`src/rtl/psram_req_pkg.sv`:
```
// Shared definitions for the clk32 PSRAM request path: widths, FSM encoding,
// port identifiers and the latched request record.
package psram_req_pkg;

    localparam int ADDR_W = 22;
    localparam int DATA_W = 16;

    localparam logic [1:0] ST_IDLE      = 2'd0;
    localparam logic [1:0] ST_ISSUE     = 2'd1;
    localparam logic [1:0] ST_ARM       = 2'd2;
    localparam logic [1:0] ST_WAIT_DONE = 2'd3;

    localparam logic PORT_A = 1'b0;
    localparam logic PORT_B = 1'b1;

    typedef struct packed {
        logic              port;
        logic              we;
        logic [ADDR_W-1:0] addr;
        logic [DATA_W-1:0] wdata;
    } req_t;

endpackage

```
`src/rtl/psram_req_arbiter.sv`:
```
// Fixed-priority A/B grant with a starvation counter that forces B after
// STARVE_LIMIT consecutive A grants taken while B was waiting.
module psram_req_arbiter #(
    parameter int STARVE_LIMIT = 2
) (
    input  logic clk32,
    input  logic reset,
    input  logic a_req,
    input  logic b_req,
    input  logic grant_en,
    output logic grant_a,
    output logic grant_b
);

    localparam int SW = $clog2(STARVE_LIMIT + 1);
    localparam logic [SW-1:0] LIMIT = SW'(STARVE_LIMIT);

    logic [SW-1:0] starve_cnt;
    logic          force_b;

    assign force_b = b_req && (starve_cnt == LIMIT);
    assign grant_a = grant_en && a_req && !force_b;
    assign grant_b = grant_en && b_req && (!a_req || force_b);

    always_ff @(posedge clk32 or posedge reset) begin
        if (reset) begin
            starve_cnt <= '0;
        end else if (grant_b) begin
            starve_cnt <= '0;
        end else if (grant_a) begin
            if (!b_req) begin
                starve_cnt <= '0;
            end else if (starve_cnt != LIMIT) begin
                starve_cnt <= starve_cnt + SW'(1);
            end
        end
    end

endmodule

```
`src/rtl/psram_requester.sv`:
```
// Two-client request sequencer for the clk32 PSRAM interface: one strobe per
// grant, address/data held to completion, read data returned with a 1-cycle ack.
module psram_requester
    import psram_req_pkg::*;
#(
    parameter int GUARD        = 4,
    parameter int STARVE_LIMIT = 2
) (
    input  logic              clk32,
    input  logic              reset,
    input  logic              a_req,
    input  logic [ADDR_W-1:0] a_addr,
    output logic              a_ack,
    output logic [DATA_W-1:0] a_rdata,
    input  logic              b_req,
    input  logic              b_we,
    input  logic [ADDR_W-1:0] b_addr,
    input  logic [DATA_W-1:0] b_wdata,
    output logic              b_ack,
    output logic [DATA_W-1:0] b_rdata,
    output logic              mem_read,
    output logic              mem_write,
    output logic              mem_byte_write,
    output logic [ADDR_W-1:0] mem_addr,
    output logic [DATA_W-1:0] mem_din,
    input  logic [DATA_W-1:0] mem_dout,
    input  logic              mem_busy
);

    localparam int GW = $clog2(GUARD + 1);

    logic [1:0]    state;
    logic [GW-1:0] guard_cnt;
    req_t          cur;
    req_t          nxt;
    logic          grant_en;
    logic          grant_a;
    logic          grant_b;

    // A req still high in the ack cycle is a fresh request; hold it off one cycle.
    assign grant_en = (state == ST_IDLE) && !mem_busy && !a_ack && !b_ack;

    psram_req_arbiter #(
        .STARVE_LIMIT(STARVE_LIMIT)
    ) u_arbiter (
        .clk32   (clk32),
        .reset   (reset),
        .a_req   (a_req),
        .b_req   (b_req),
        .grant_en(grant_en),
        .grant_a (grant_a),
        .grant_b (grant_b)
    );

    always_comb begin
        nxt = cur;
        if (grant_b) begin
            nxt.port  = PORT_B;
            nxt.we    = b_we;
            nxt.addr  = b_addr;
            nxt.wdata = b_wdata;
        end else if (grant_a) begin
            nxt.port  = PORT_A;
            nxt.we    = 1'b0;
            nxt.addr  = a_addr;
            nxt.wdata = '0;
        end
    end

    assign mem_addr       = cur.addr;
    assign mem_din        = cur.wdata;
    assign mem_byte_write = 1'b0;

    always_ff @(posedge clk32 or posedge reset) begin
        if (reset) begin
            state     <= ST_IDLE;
            guard_cnt <= '0;
            cur       <= '0;
            mem_read  <= 1'b0;
            mem_write <= 1'b0;
            a_ack     <= 1'b0;
            b_ack     <= 1'b0;
            a_rdata   <= '0;
            b_rdata   <= '0;
        end else begin
            mem_read  <= 1'b0;
            mem_write <= 1'b0;
            a_ack     <= 1'b0;
            b_ack     <= 1'b0;
            case (state)
                ST_IDLE: begin
                    // Strobe is registered here so it lands in the ISSUE cycle.
                    if (grant_a || grant_b) begin
                        cur       <= nxt;
                        mem_read  <= !nxt.we;
                        mem_write <= nxt.we;
                        state     <= ST_ISSUE;
                    end
                end
                ST_ISSUE: begin
                    guard_cnt <= GW'(GUARD - 1);
                    state     <= ST_ARM;
                end
                ST_ARM: begin
                    // Busy is still crossing from the memory domain; ignore it.
                    if (guard_cnt == '0) begin
                        state <= ST_WAIT_DONE;
                    end else begin
                        guard_cnt <= guard_cnt - GW'(1);
                    end
                end
                ST_WAIT_DONE: begin
                    if (!mem_busy) begin
                        if (!cur.we) begin
                            if (cur.port == PORT_A) begin
                                a_rdata <= mem_dout;
                            end else begin
                                b_rdata <= mem_dout;
                            end
                        end
                        a_ack <= (cur.port == PORT_A);
                        b_ack <= (cur.port == PORT_B);
                        state <= ST_IDLE;
                    end
                end
                default: state <= ST_IDLE;
            endcase
        end
    end

endmodule

```
`config.mk`:
```
export PLATFORM = asap7
export DESIGN_NAME = psram_requester
export DESIGN_NICKNAME = d
export VERILOG_FILES = /design/src/rtl/psram_req_pkg.sv /design/src/rtl/psram_req_arbiter.sv /design/src/rtl/psram_requester.sv
export SDC_FILE = /design/constraint.sdc
export NUM_CORES = 1
export LEC_CHECK = 0
export ABC_AREA = 1
export ABC_CLOCK_PERIOD_IN_PS = 630
export BUFFER_PORTS_ARGS = -buffer_cell BUFx2_ASAP7_75t_R
export CORE_ASPECT_RATIO = 1.5
export CORE_MARGIN = 1
export CORE_UTILIZATION = 53
export CORNER = WC
export CTS_BUF_LIST = BUFx8_ASAP7_75t_R BUFx16f_ASAP7_75t_R
export DETAILED_ROUTE_END_ITERATION = 8
export PLACE_DENSITY_LB_ADDON = 0.3
export REMOVE_ABC_BUFFERS = 1
export SKIP_LAST_GASP = 1
export SLEW_MARGIN = 0
export SYNTH_ARGS = -nofsm -noshare
export SYNTH_HDL_FRONTEND = slang
export SYNTH_HIERARCHICAL = 1
export SYNTH_MINIMUM_KEEP_SIZE = 0
export SYNTH_SLANG_ARGS = --single-unit
```
`constraint.sdc`:
```
# times in ps, capacitances in fF
create_clock -name clk32 -period 630 [get_ports clk32]
set_input_delay 63 -clock clk32 [delete_from_list [all_inputs] [get_ports clk32]]
set_output_delay 63 -clock clk32 [all_outputs]
set_load 5 [all_outputs]
```
==> key figures, run 1 <==
Detailed routing
  – Final routed wirelength across all metal layers: ~1.3 mm
  – DR iter-0 viols: 77
  – Detail-routed via count per cell: around 5.9
  – Detail Route Antenna Nets: 0
  – Vias post-DR: between 4000 and 5000
  – Routed wire length per instance: about 1.7 um
  – DRC violations left: 0
  – Number of optimization iterations in the first detailed-route pass: 5

Cells and area
  – Area overhead of the layout relative to synthesis: 24.7%
  – Nets: ~720
  – Count of non-filler cells in the finished layout: 742
  – Diodes inserted: 0
  – Final non-filler cell area: 80.5 um2
  – Multi-input gate area: 23.1 um2
  – Register area: 31.5 um2
  – Layout cell share with drive strength beyond 1: 0.329
  – Filler instances: 658

Worst setup path
  – Critical Path RT: 678 ps
  – Crit path kind: reg -> reg
  – Arrival time at the worst endpoint: 601 ps
  – Critical path launch point type: flip-flop
  – Number of cells on the worst reg-to-reg path: 7
  – Top fanout value on the critical path: 25
  – CP Capture Type: flip-flop

STA
  – Normalized max-slew margin: 0.234
  – Hold Vio Cnt, Final: 0
  – Slew at the pin closest to its max-slew limit: roughly 250 ps
  – RSZ-0062 raised after global routing: no
  – Final Cycle Share: 0.878
  – Max-slew violation total from the final report: 0
  – Final setup skew: approximately 4.4 ps
  – Minimum clock period after layout: 553 ps
  – Final setup violating endpoints: 0
  – Top achievable clock speed: around 1.8 GHz

Synthesis
  – Register bit total from synthesis: 83
  – Syn Inst Count: between 400 and 500
  – Number of warning messages in the yosys log: 33
  – Fraction of the yosys area taken by sequential cells: 0.487
  – Post-synthesis instance area: 64.6 um2
  – Cell variety after synth: 29
  – Average size of a mapped cell: roughly 0.15 um2

Placement
  – Placed Cells: between 700 and 800
  – Post-placement cell area: 78.0 um2
  – # port buffers: 155
  – GPL Wtd Cong: 0.564
  – Post-DP HPWL: ~1000 um

Clock tree
  – Number of buffers between clock root and the deepest sink: 2
  – Sinks on the clock net: 83
  – Clock tree from TritonCTS: done
  – Reg clk slew, reported paths: around 27 ps
  – Clk root buf: BUFx8
  – Post-CTS setup buffer count: 0
  – Number of buffers inserted during clock tree synthesis: 9
  – Clock insertion delay at the later pin of the skew report: 76 ps
  – # H-tree levels: 3
  – Total of cells resized after clock tree synthesis: 0

Power
  – Peak supply drop: 2000 uV
  – Leakage power: 0.744 uW
  – P per Cell Area: 7530 mW/mm2

Global routing
  – Largest net degree at the start of global routing: 56
  – Overall global routing resource usage: 0.0939
  – Total grt overflow: 0
  – Via count of the first global-routing pass: 4314
  – Wire length of the first global-routing pass: 2.09 mm

Floorplan
  – Die Span Y: 15.5 um
  – Area enclosed by the die boundary: around 170 um2
  – Initial Utilization: 0.545
  – I/O pin total: 157
  – Core box area: 119 um2
  – Die width: 11.0 um
  – Number of core rows: 49

Outcome
  – Result of the run: finished, final reports clean

Hold path
  – Cells on Worst Hold Path: 3
  – Min-Delay Path Class: in -> reg

Run
  – Count of maximum capacitance violations: 0
[where the power goes]
group	total, uW	internal [uW]	leakage (uW)	switching (uW)
Sequential	198	177	0.175	20.5
Clock	88.7	42.6	0.0397	46.1
Combinational	320	107	0.530	212
[metrics by stage]
step	setup TNS [ps]	power, uW	setup WS, ps	hold slack, ps	util
6_report	0	607	76.9	13.4	0.679
5_1_grt	0	630	55.7	9.70	0.679
4_1_cts	0	611	74.2	0.622	0.679
3_5_place_dp	0	523	74.1	76.7	0.658
3_3_place_gp	0	518	86.1	76.1	0.658
2_1_floorplan	-3291	445	-107	43.8	-
[placed cells by master, fill, tap and decap left out, types with 8 or more instances in the layout]
cell,synthesis,routed
BUFx2,48,161
INVx1,102,100
DFFASRHQNx1,83,83
TIEHIx1,2,83
OAI21x1,81,81
AOI22x1,23,23
AO22x1,15,15
NOR2x1,14,14
AOI21x1,12,12
NAND2x2,10,10
BUFx8,0,9
NAND2x1,8,8
[routing by layer]
metal / track usage / wire length (um) / up-vias
M5: 0.0433 / 76 / 0
M3: 0.180 / 605 / 289
M7: 0 / 0 / -
M1: - / - / 1657
M2: 0.202 / 442 / 2382
M4: 0.0392 / 138 / 77
M6: 0 / 0 / 0
[cell usage after synthesis (all sizes together)]
cell type	count	area share
INV	105	0.072
DFFASRHQN	83	0.49
OAI21	81	0.15
BUF	60	0.080
AOI22	23	0.052
NAND2	18	0.033
NOR2	17	0.026
AO22	16	0.033
AOI21	12	0.022
NAND3	7	0.021
AND2	6	0.0081
AO21	4	0.0054
TIEHI	2	0.0014
AND3	1	0.0014
AND5	1	0.0018
OA211	1	0.0018
OR3	1	0.0014
TIELO	1	0.00068
XNOR2	1	0.0025
XOR2	1	0.0025
[sequential cells by signal, indices dropped and copies added (netlist names), 2 cells and up]
| name | count |
|---|---|
| state | 2 |
| a_rdata | 16 |
| mem_addr | 22 |
| cur | 2 |
| b_rdata | 16 |
| guard_cnt | 3 |
| mem_din | 16 |
| u_arbiter/starve_cnt | 2 |
[worst max-delay path: stages (launching register included)]
cell and delay, ps:
DFFASRHQNx1 119, AND5x1 87, OA211x2 55, BUFx5 68
INVx1 30, NOR2x1 78, AND2x2 59, AO21x1 24
[final cells by class]
| class | instances | share of cell area |
|---|---|---|
| flip-flops and latches | 83 | 0.391 |
| multi-input cells | 190 | 0.287 |
| repair buffers | 166 | 0.153 |
| tie cells | 84 | 0.0456 |
| clock inverters | 7 | 0.0103 |
| clock buffers | 9 | 0.0196 |
| inverters | 105 | 0.0587 |
| well taps | 98 | 0.0355 |
[path summary, 6_finish.rpt]
check | start | end | slack, ps
setup / recovery | state[0] | cur[38] | 77
hold / removal | b_addr[18] | mem_addr[18] | 13
setup reg to reg | state[0] | cur[38] | 77
hold reg to reg | guard_cnt[2] | guard_cnt[2] | 95
max in group asynchronous | reset | mem_addr[20] | 381
min in group asynchronous | reset | u_arbiter/starve_cnt[1] | 19
[repair_timing]
item                       4_1_cts  5_1_grt
setup endpoints to repair        0        0
hold endpoints to repair         2        1
hold buffers                     1        1
[cells by family (layout without fill, tap and decap cells)]
logic type             after synthesis  count (layout)  share of synthesized area
buffers and inverters              165             287                      0.153
AO/OA/AOI/OAI                      137             137                      0.260
flip-flops                          83              83                      0.487
AND/OR/NAND/NOR                     51              51                     0.0932
other                                3              84                    0.00203
XOR/XNOR                             2               2                    0.00497
Power figures use the tool's default switching activity.
==> run 2, diff against run 1 <==
--- a/config.mk
+++ b/config.mk
@@ -6,7 +6,7 @@
 export NUM_CORES = 1
 export LEC_CHECK = 0
 export ABC_AREA = 1
-export ABC_CLOCK_PERIOD_IN_PS = 630
+export ABC_CLOCK_PERIOD_IN_PS = 530
 export BUFFER_PORTS_ARGS = -buffer_cell BUFx2_ASAP7_75t_R
 export CORE_ASPECT_RATIO = 1.5
 export CORE_MARGIN = 1
==> constraint.sdc (replaced) <==
# times in ps, capacitances in fF
create_clock -name clk32 -period 530 [get_ports clk32]
set_input_delay 53 -clock clk32 [delete_from_list [all_inputs] [get_ports clk32]]
set_output_delay 53 -clock clk32 [all_outputs]
set_load 5 [all_outputs]
==> run 2 against run 1 <==
Against the previous run:
- global-route usage rose by 0.21 points
- largest power group unchanged
- flip-flop and latch count did not move
- first-iteration DRC count fell by 10%
- setup slack got worse by 19 ps
- largest cell class unchanged
==> key figures, run 2 (same netlist as run 1, synthesis figures left out) <==
Global routing
  – Overall global routing resource usage: 0.0960
  – Total grt overflow: 0
  – Largest net degree at the start of global routing: 47
  – Via count of the first global-routing pass: 4380
  – Wire length of the first global-routing pass: 2.12 mm

Floorplan
  – Initial Utilization: 0.545
  – Number of core rows: 49
  – Area enclosed by the die boundary: about 170 um2
  – Die width: around 11 um
  – Die Span Y: 15.5 um
  – Core box area: ~120 um2
  – I/O pin total: between 150 and 200

Clock tree
  – Sinks on the clock net: 83
  – Reg clk slew, reported paths: 25 ps
  – Number of buffers inserted during clock tree synthesis: 9
  – Number of buffers between clock root and the deepest sink: 2
  – Clock insertion delay at the later pin of the skew report: 76 ps
  – Total of cells resized after clock tree synthesis: 0
  – Clk root buf: BUFx8
  – # H-tree levels: 3
  – Clock tree from TritonCTS: done

Hold path
  – Hold path start: b_addr[17]
  – Min-Delay Path Class: in -> reg

Worst setup path
  – Critical path launch point type: flip-flop
  – Critical Path RT: 573 ps
  – Startpoint of the most critical register-to-register path: a_ack
  – Delay contributed by the slowest stage of the critical path: around 90 ps
  – CP most frequent cell: NOR2x2
  – Cell type of the slowest stage on the worst timing path: DFFASRHQNx1
  – Top fanout value on the critical path: 16
  – Minimum setup slack among reg-to-reg paths: 57 ps
  – Arrival time at the worst endpoint: 515 ps
  – CP Capture Type: flip-flop
  – Critical path startpoint: a_ack
  – Cell Chain, Critical Path: AND5x1 -> OA211x2 -> NOR2x2 -> NOR2x2 -> BUFx2 -> NOR2x1 -> AOI21x1
  – Crit path kind: reg -> reg

STA
  – Normalized max-slew margin: 0.336
  – Hold Vio Cnt, Final: 0
  – RSZ-0062 raised after global routing: no
  – Total negative setup slack: 0 ps
  – Slew at the pin closest to its max-slew limit: about 210 ps
  – Final Cycle Share: 0.892
  – Final setup violating endpoints: 0
  – Minimum clock period after layout: between 400 and 500 ps
  – Top achievable clock speed: 2.12 GHz
  – Max-slew violation total from the final report: 0
  – Final setup skew: approximately 4.3 ps

Detailed routing
  – Detail Route Antenna Nets: 0
  – DR iter-0 viols: 69
  – Total M4 wirelength after detailed routing: 155 um
  – Wire length on M2: between 400 and 500 um
  – Vias post-DR: about 4400
  – Number of optimization iterations in the first detailed-route pass: 3
  – DRC violations left: 0
  – Length of routed M3 wiring: 623 um
  – Routed wire length per instance: 1.73 um
  – Final routed wirelength across all metal layers: ~1.3 mm
  – Detail-routed via count per cell: 5.95
  – Top metal layer carrying routed signals: M5

Power
  – Switching power: 326 uW
  – Fraction of power consumed by sequential logic: 0.326
  – Internal: 392 uW
  – Total power draw: 719 uW
  – Clock network power share: 0.139
  – Leakage power: 0.751 uW
  – Sw Share: 0.453
  – Relative contribution of combinational cells to total power: 0.535
  – Peak supply drop: 2630 uV
  – P per Cell Area: 8910 mW/mm2

Cells and area
  – Area overhead of the layout relative to synthesis: 24.9%
  – Max reg flops: 22
  – Most common cell after layout, fill and taps aside: BUFx2
  – Final core occ: 0.680
  – Filler instances: 626
  – Nets: 726
  – Final non-filler cell area: slightly above 80 um2
  – Diodes inserted: 0
  – Layout cell share with drive strength beyond 1: 0.328
  – Most frequent cells in the layout: BUFx2 (166), INVx1 (104), DFFASRHQNx1 (83), TIEHIx1 (83), OAI21x1 (81)

Placement
  – # port buffers: roughly 160
  – Post-DP HPWL: 1.03 mm
  – GPL Wtd Cong: 0.555
  – Post-placement cell area: 78.5 um2

Run
  – Count of maximum capacitance violations: 0

Outcome
  – Result of the run: finished, final reports clean
## run 2: timing repair
action / in CTS / in global routing
hold buffers: 2 / 0
endpoints found under the setup margin: 0 / 0
hold endpoints to repair: 3 / 0
setup buffers: 0 / 0
## run 2: area by class of cell
type / instances / area (um2) / share of cell area
Clock buffer: 10 / 1.75 / 0.0217
Clock inverter: 6 / 0.306 / 0.00380
Inverter: 105 / 4.72 / 0.0586
Multi-Input combinational cell: 190 / 23.1 / 0.287
Sequential cell: 83 / 31.5 / 0.390
Tap cell: 98 / 2.86 / 0.0354
Tie cell: 84 / 3.67 / 0.0455
Timing Repair Buffer: 171 / 12.8 / 0.158
## run 2: metrics by stage
stage / std cells / setup WS (ps) / hold slack (ps)
4_1_cts: 747 / 56.4 / 4.25
6_report: 747 / 57.4 / 4.71
3_5_place_dp: 729 / 30.9 / 67.4
2_1_floorplan: 462 / -207 / 33.8
3_3_place_gp: 729 / 41.9 / 66.1
5_1_grt: 747 / 39.9 / 1.40
## run 2: critical path: cells and delay by family (launching register included)
family | cells | cell delay, ps
and+or+nand+nor | 4 | 173
DFF | 1 | 90
AOI/OAI and AO/OA | 2 | 89
buffers and inverters | 1 | 84
## run 2: routing by layer
metal,track usage,vias to the layer above
M7,0,-
M4,0.0420,73
M5,0.0469,0
M1,-,1667
M3,0.185,326
M6,0,0
M2,0.201,2380
## run 2: final timing paths
check	to	cells past startpoint
max reg2reg	mem_addr[2]	7
max	mem_addr[2]	7
min in group asynchronous	u_arbiter/starve_cnt[0]	3
min	mem_addr[17]	3
max in group asynchronous	mem_read	4
min reg2reg	a_rdata[9]	3
## run 2: power by group through the flow
stage	sequential (uW)	combinational, uW	clock (uW)
floorplan	238	290	0
global placement	237	381	0
detailed placement	238	386	0
CTS	235	387	101
global route	237	403	106
finish	235	385	99.7
==> run 3, diff against run 2 <==
--- a/config.mk
+++ b/config.mk
@@ -5,15 +5,15 @@
 export SDC_FILE = /design/constraint.sdc
 export NUM_CORES = 1
 export LEC_CHECK = 0
-export ABC_AREA = 1
+export ABC_AREA = 0
 export ABC_CLOCK_PERIOD_IN_PS = 530
-export BUFFER_PORTS_ARGS = -buffer_cell BUFx2_ASAP7_75t_R
 export CORE_ASPECT_RATIO = 1.5
 export CORE_MARGIN = 1
-export CORE_UTILIZATION = 53
+export CORE_UTILIZATION = 60
 export CORNER = WC
 export CTS_BUF_LIST = BUFx8_ASAP7_75t_R BUFx16f_ASAP7_75t_R
 export DETAILED_ROUTE_END_ITERATION = 8
+export DONT_BUFFER_PORTS = 1
 export PLACE_DENSITY_LB_ADDON = 0.3
 export REMOVE_ABC_BUFFERS = 1
 export SKIP_LAST_GASP = 1
==> run 3 against run 2 <==
Against the previous run:
- setup slack lost 25 ps
- highest routed layer unchanged
- die area shrank 16%
- hold slack gained 3.0 ps
- critical endpoint is now mem_addr[13]
- register-to-register slack lost 25 ps
==> key figures, run 3 <==
Placement
  – GPL Wtd Cong: 0.563
  – # port buffers: 0
  – Worst slack, placed: 41.7 ps
  – Post-DP HPWL: just over 900 um

Worst setup path
  – Crit path kind: reg -> reg
  – Critical path launch point type: flip-flop
  – Critical Path RT: around 600 ps
  – CP most frequent cell: BUFx2
  – Cell Chain, Critical Path: AND2x4 -> AND4x1 -> NAND2x1 -> AOI21x1 -> INVx1 -> AND3x1 -> BUFx2 -> AO222x2 -> BUFx2
  – CP Capture Type: flip-flop
  – Cell type of the slowest stage on the worst timing path: DFFASRHQNx1
  – Top Family by Delay on Critical Path: simple AND/OR/NAND/NOR gates
  – Worst Path Buf+Inv: 3
  – Delay contributed by the slowest stage of the critical path: 93 ps
  – Top fanout value on the critical path: 15
  – Arrival time at the worst endpoint: around 570 ps

Detailed routing
  – DRC violations left: 0
  – Routed wire length per instance: 2.09 um
  – Length of routed M3 wiring: 576 um
  – Number of optimization iterations in the first detailed-route pass: 4
  – Detail-routed via count per cell: 6.73
  – DR iter-0 viols: roughly 140
  – Total M4 wirelength after detailed routing: 207 um
  – Wire length on M2: 353 um
  – Final routed wirelength across all metal layers: 1.22 mm
  – Detail Route Antenna Nets: 0
  – Vias post-DR: 3943

STA
  – Max-slew violation total from the final report: 0
  – Total negative setup slack: 0 ps
  – Final worst slack: between 30 and 40 ps
  – Minimum clock period after layout: 498 ps
  – Slew at the pin closest to its max-slew limit: 207 ps
  – Top achievable clock speed: 2.01 GHz
  – Normalized max-slew margin: 0.354
  – Final Cycle Share: 0.939
  – Final setup violating endpoints: 0
  – Final setup skew: just over 5 ps
  – Hold Vio Cnt, Final: 0
  – RSZ-0062 raised after global routing: no

Synthesis
  – Average size of a mapped cell: ~0.14 um2
  – Post-synthesis instance area: about 60 um2
  – Register bit total from synthesis: 83
  – Commonest cells in the netlist: INVx1 (86), DFFASRHQNx1 (83), BUFx2 (68)
  – Cell variety after synth: 32
  – Top-count cell post-synth: INVx1
  – Top post-synthesis cells by area: DFFASRHQNx1 (53%), OA21x2 (8.5%), BUFx2 (8.3%)
  – Ys async rst share: 1.00
  – Share of the synthesized area in the top cell type: 0.526
  – Syn Inst Count: 418
  – Ys flop type: DFFASRHQNx1
  – Fraction of the yosys area taken by sequential cells: 0.526
  – Cell type with the largest total area after synthesis: DFFASRHQNx1
  – Number of warning messages in the yosys log: 33

Clock tree
  – Clock tree from TritonCTS: done
  – Sinks on the clock net: 83
  – Reg clk slew, reported paths: 26 ps
  – Number of buffers inserted during clock tree synthesis: 9
  – Clk root buf: BUFx8
  – Clock insertion delay at the later pin of the skew report: 77 ps
  – # H-tree levels: 3
  – Number of buffers between clock root and the deepest sink: 2

Power
  – Relative contribution of combinational cells to total power: 0.473
  – Switching power: 300 uW
  – P per Cell Area: 10700 mW/mm2
  – Leakage power: 0.575 uW
  – Internal: slightly above 400 uW
  – Total power draw: 715 uW
  – Sw Share: 0.420
  – Clock network power share: 0.155
  – Peak supply drop: ~2500 uV
  – Fraction of power consumed by sequential logic: 0.372

Floorplan
  – Die Span Y: about 14 um
  – Core box area: 96.2 um2
  – Initial Utilization: 0.621
  – Die width: between 10 and 15 um
  – Area enclosed by the die boundary: 144 um2
  – Number of core rows: 44
  – I/O pin total: ~160

Cells and area
  – Diodes inserted: 0
  – Most frequent cells in the layout: INVx1 (85), DFFASRHQNx1 (83), TIEHIx1 (83)
  – Max reg flops: 22
  – Layout cell share with drive strength beyond 1: 0.327
  – Most common cell after layout, fill and taps aside: INVx1
  – Area overhead of the layout relative to synthesis: 11.4%
  – Nets: between 500 and 600
  – Final core occ: 0.692

Global routing
  – Via count of the first global-routing pass: about 3700
  – Total grt overflow: 0
  – Overall global routing resource usage: 0.105
  – Wire length of the first global-routing pass: 1.89 mm
  – Largest net degree at the start of global routing: 47

Outcome
  – Result of the run: finished, final reports clean

Hold path
  – Min-Delay Path Class: in -> async

Run
  – Count of maximum capacitance violations: 0
## run 3: changes by cell type after synthesis, moves of 14 or more
cell     change
AO222x2     +14
AO22x1      -15
AO32x1      +16
AOI22x1     -23
BUFx2       +20
INVx1       -16
OA21x2      +50
OAI21x1     -80
OR3x1       +16
OR4x1       +17
## run 3: final cells by class
type | instances | area, um2
timing repair buffer | 63 | 4.72
sequential | 83 | 31.5
multi-input combinational | 164 | 17.7
clock inverter | 5 | 0.627
tap | 88 | 2.57
inverter | 88 | 3.91
tie | 84 | 3.67
fill | 472 | 29.6
clock buffer | 11 | 1.92
## run 3: power by group through the flow
stage,logic [uW],clock network [uW],registers (uW)
3_3_place_gp,318,0,268
3_5_place_dp,321,0,269
5_1_grt,352,116,270
2_1_floorplan,286,0,271
6_report,338,111,266
4_1_cts,338,111,266
## run 3: repair_timing
item	in CTS	in global routing
endpoints found under the setup margin	0	14
hold endpoints to repair	71	0
setup buffers	0	0
hold buffers	52	0
gates resized for setup	0	1
## run 3: path summary, 6_finish.rpt
| kind | slack [ps] | to | from | cells after the start |
|---|---|---|---|---|
| setup / recovery | 32 | mem_addr[13] | state[1] | 9 |
| hold / removal | 8 | u_arbiter/starve_cnt[0] | reset | 3 |
| setup reg to reg | 32 | mem_addr[13] | state[1] | 9 |
| hold reg to reg | 90 | guard_cnt[2] | guard_cnt[2] | 1 |
| max in group asynchronous | 374 | a_rdata[7] | reset | 3 |
| min in group clk32 | 9 | u_arbiter/starve_cnt[0] | b_req | 2 |
## run 3: through the flow
| step | instance area (um2) | hold slack, ps | instances |
|---|---|---|---|
| 3_5_place_dp | 60.3 | 34.6 | 518 |
| 2_1_floorplan | 56.7 | 33.8 | 419 |
| 5_1_grt | 66.6 | 4.64 | 586 |
| 6_report | 66.6 | 7.72 | 586 |
| 3_3_place_gp | 60.3 | 34.1 | 518 |
| 4_1_cts | 66.6 | 3.63 | 586 |
## run 3: layer usage
| metal | GRT usage | vias up | part of all wire |
|---|---|---|---|
| M1 | - | 1399 | - |
| M2 | 0.210 | 2082 | 0.29 |
| M3 | 0.208 | 371 | 0.47 |
| M4 | 0.0571 | 91 | 0.17 |
| M5 | 0.0406 | 0 | 0.070 |
| M6 | 0 | 0 | 0 |
| M7 | 0 | - | 0 |
## run 3: worst min-delay path, cell delays in order
cell,delay [ps]
BUFx2,27
INVx1,14
BUFx2,28
## run 3: cell families after synthesis
| group | after synthesis | share of synthesized area |
|---|---|---|
| DFF | 83 | 0.526 |
| other | 3 | 0.00219 |
| and+or+nand+nor | 62 | 0.0980 |
| adders and majority gates | 1 | 0.00219 |
| buffers and inverters | 168 | 0.175 |
| AOI/OAI and AO/OA | 101 | 0.196 |
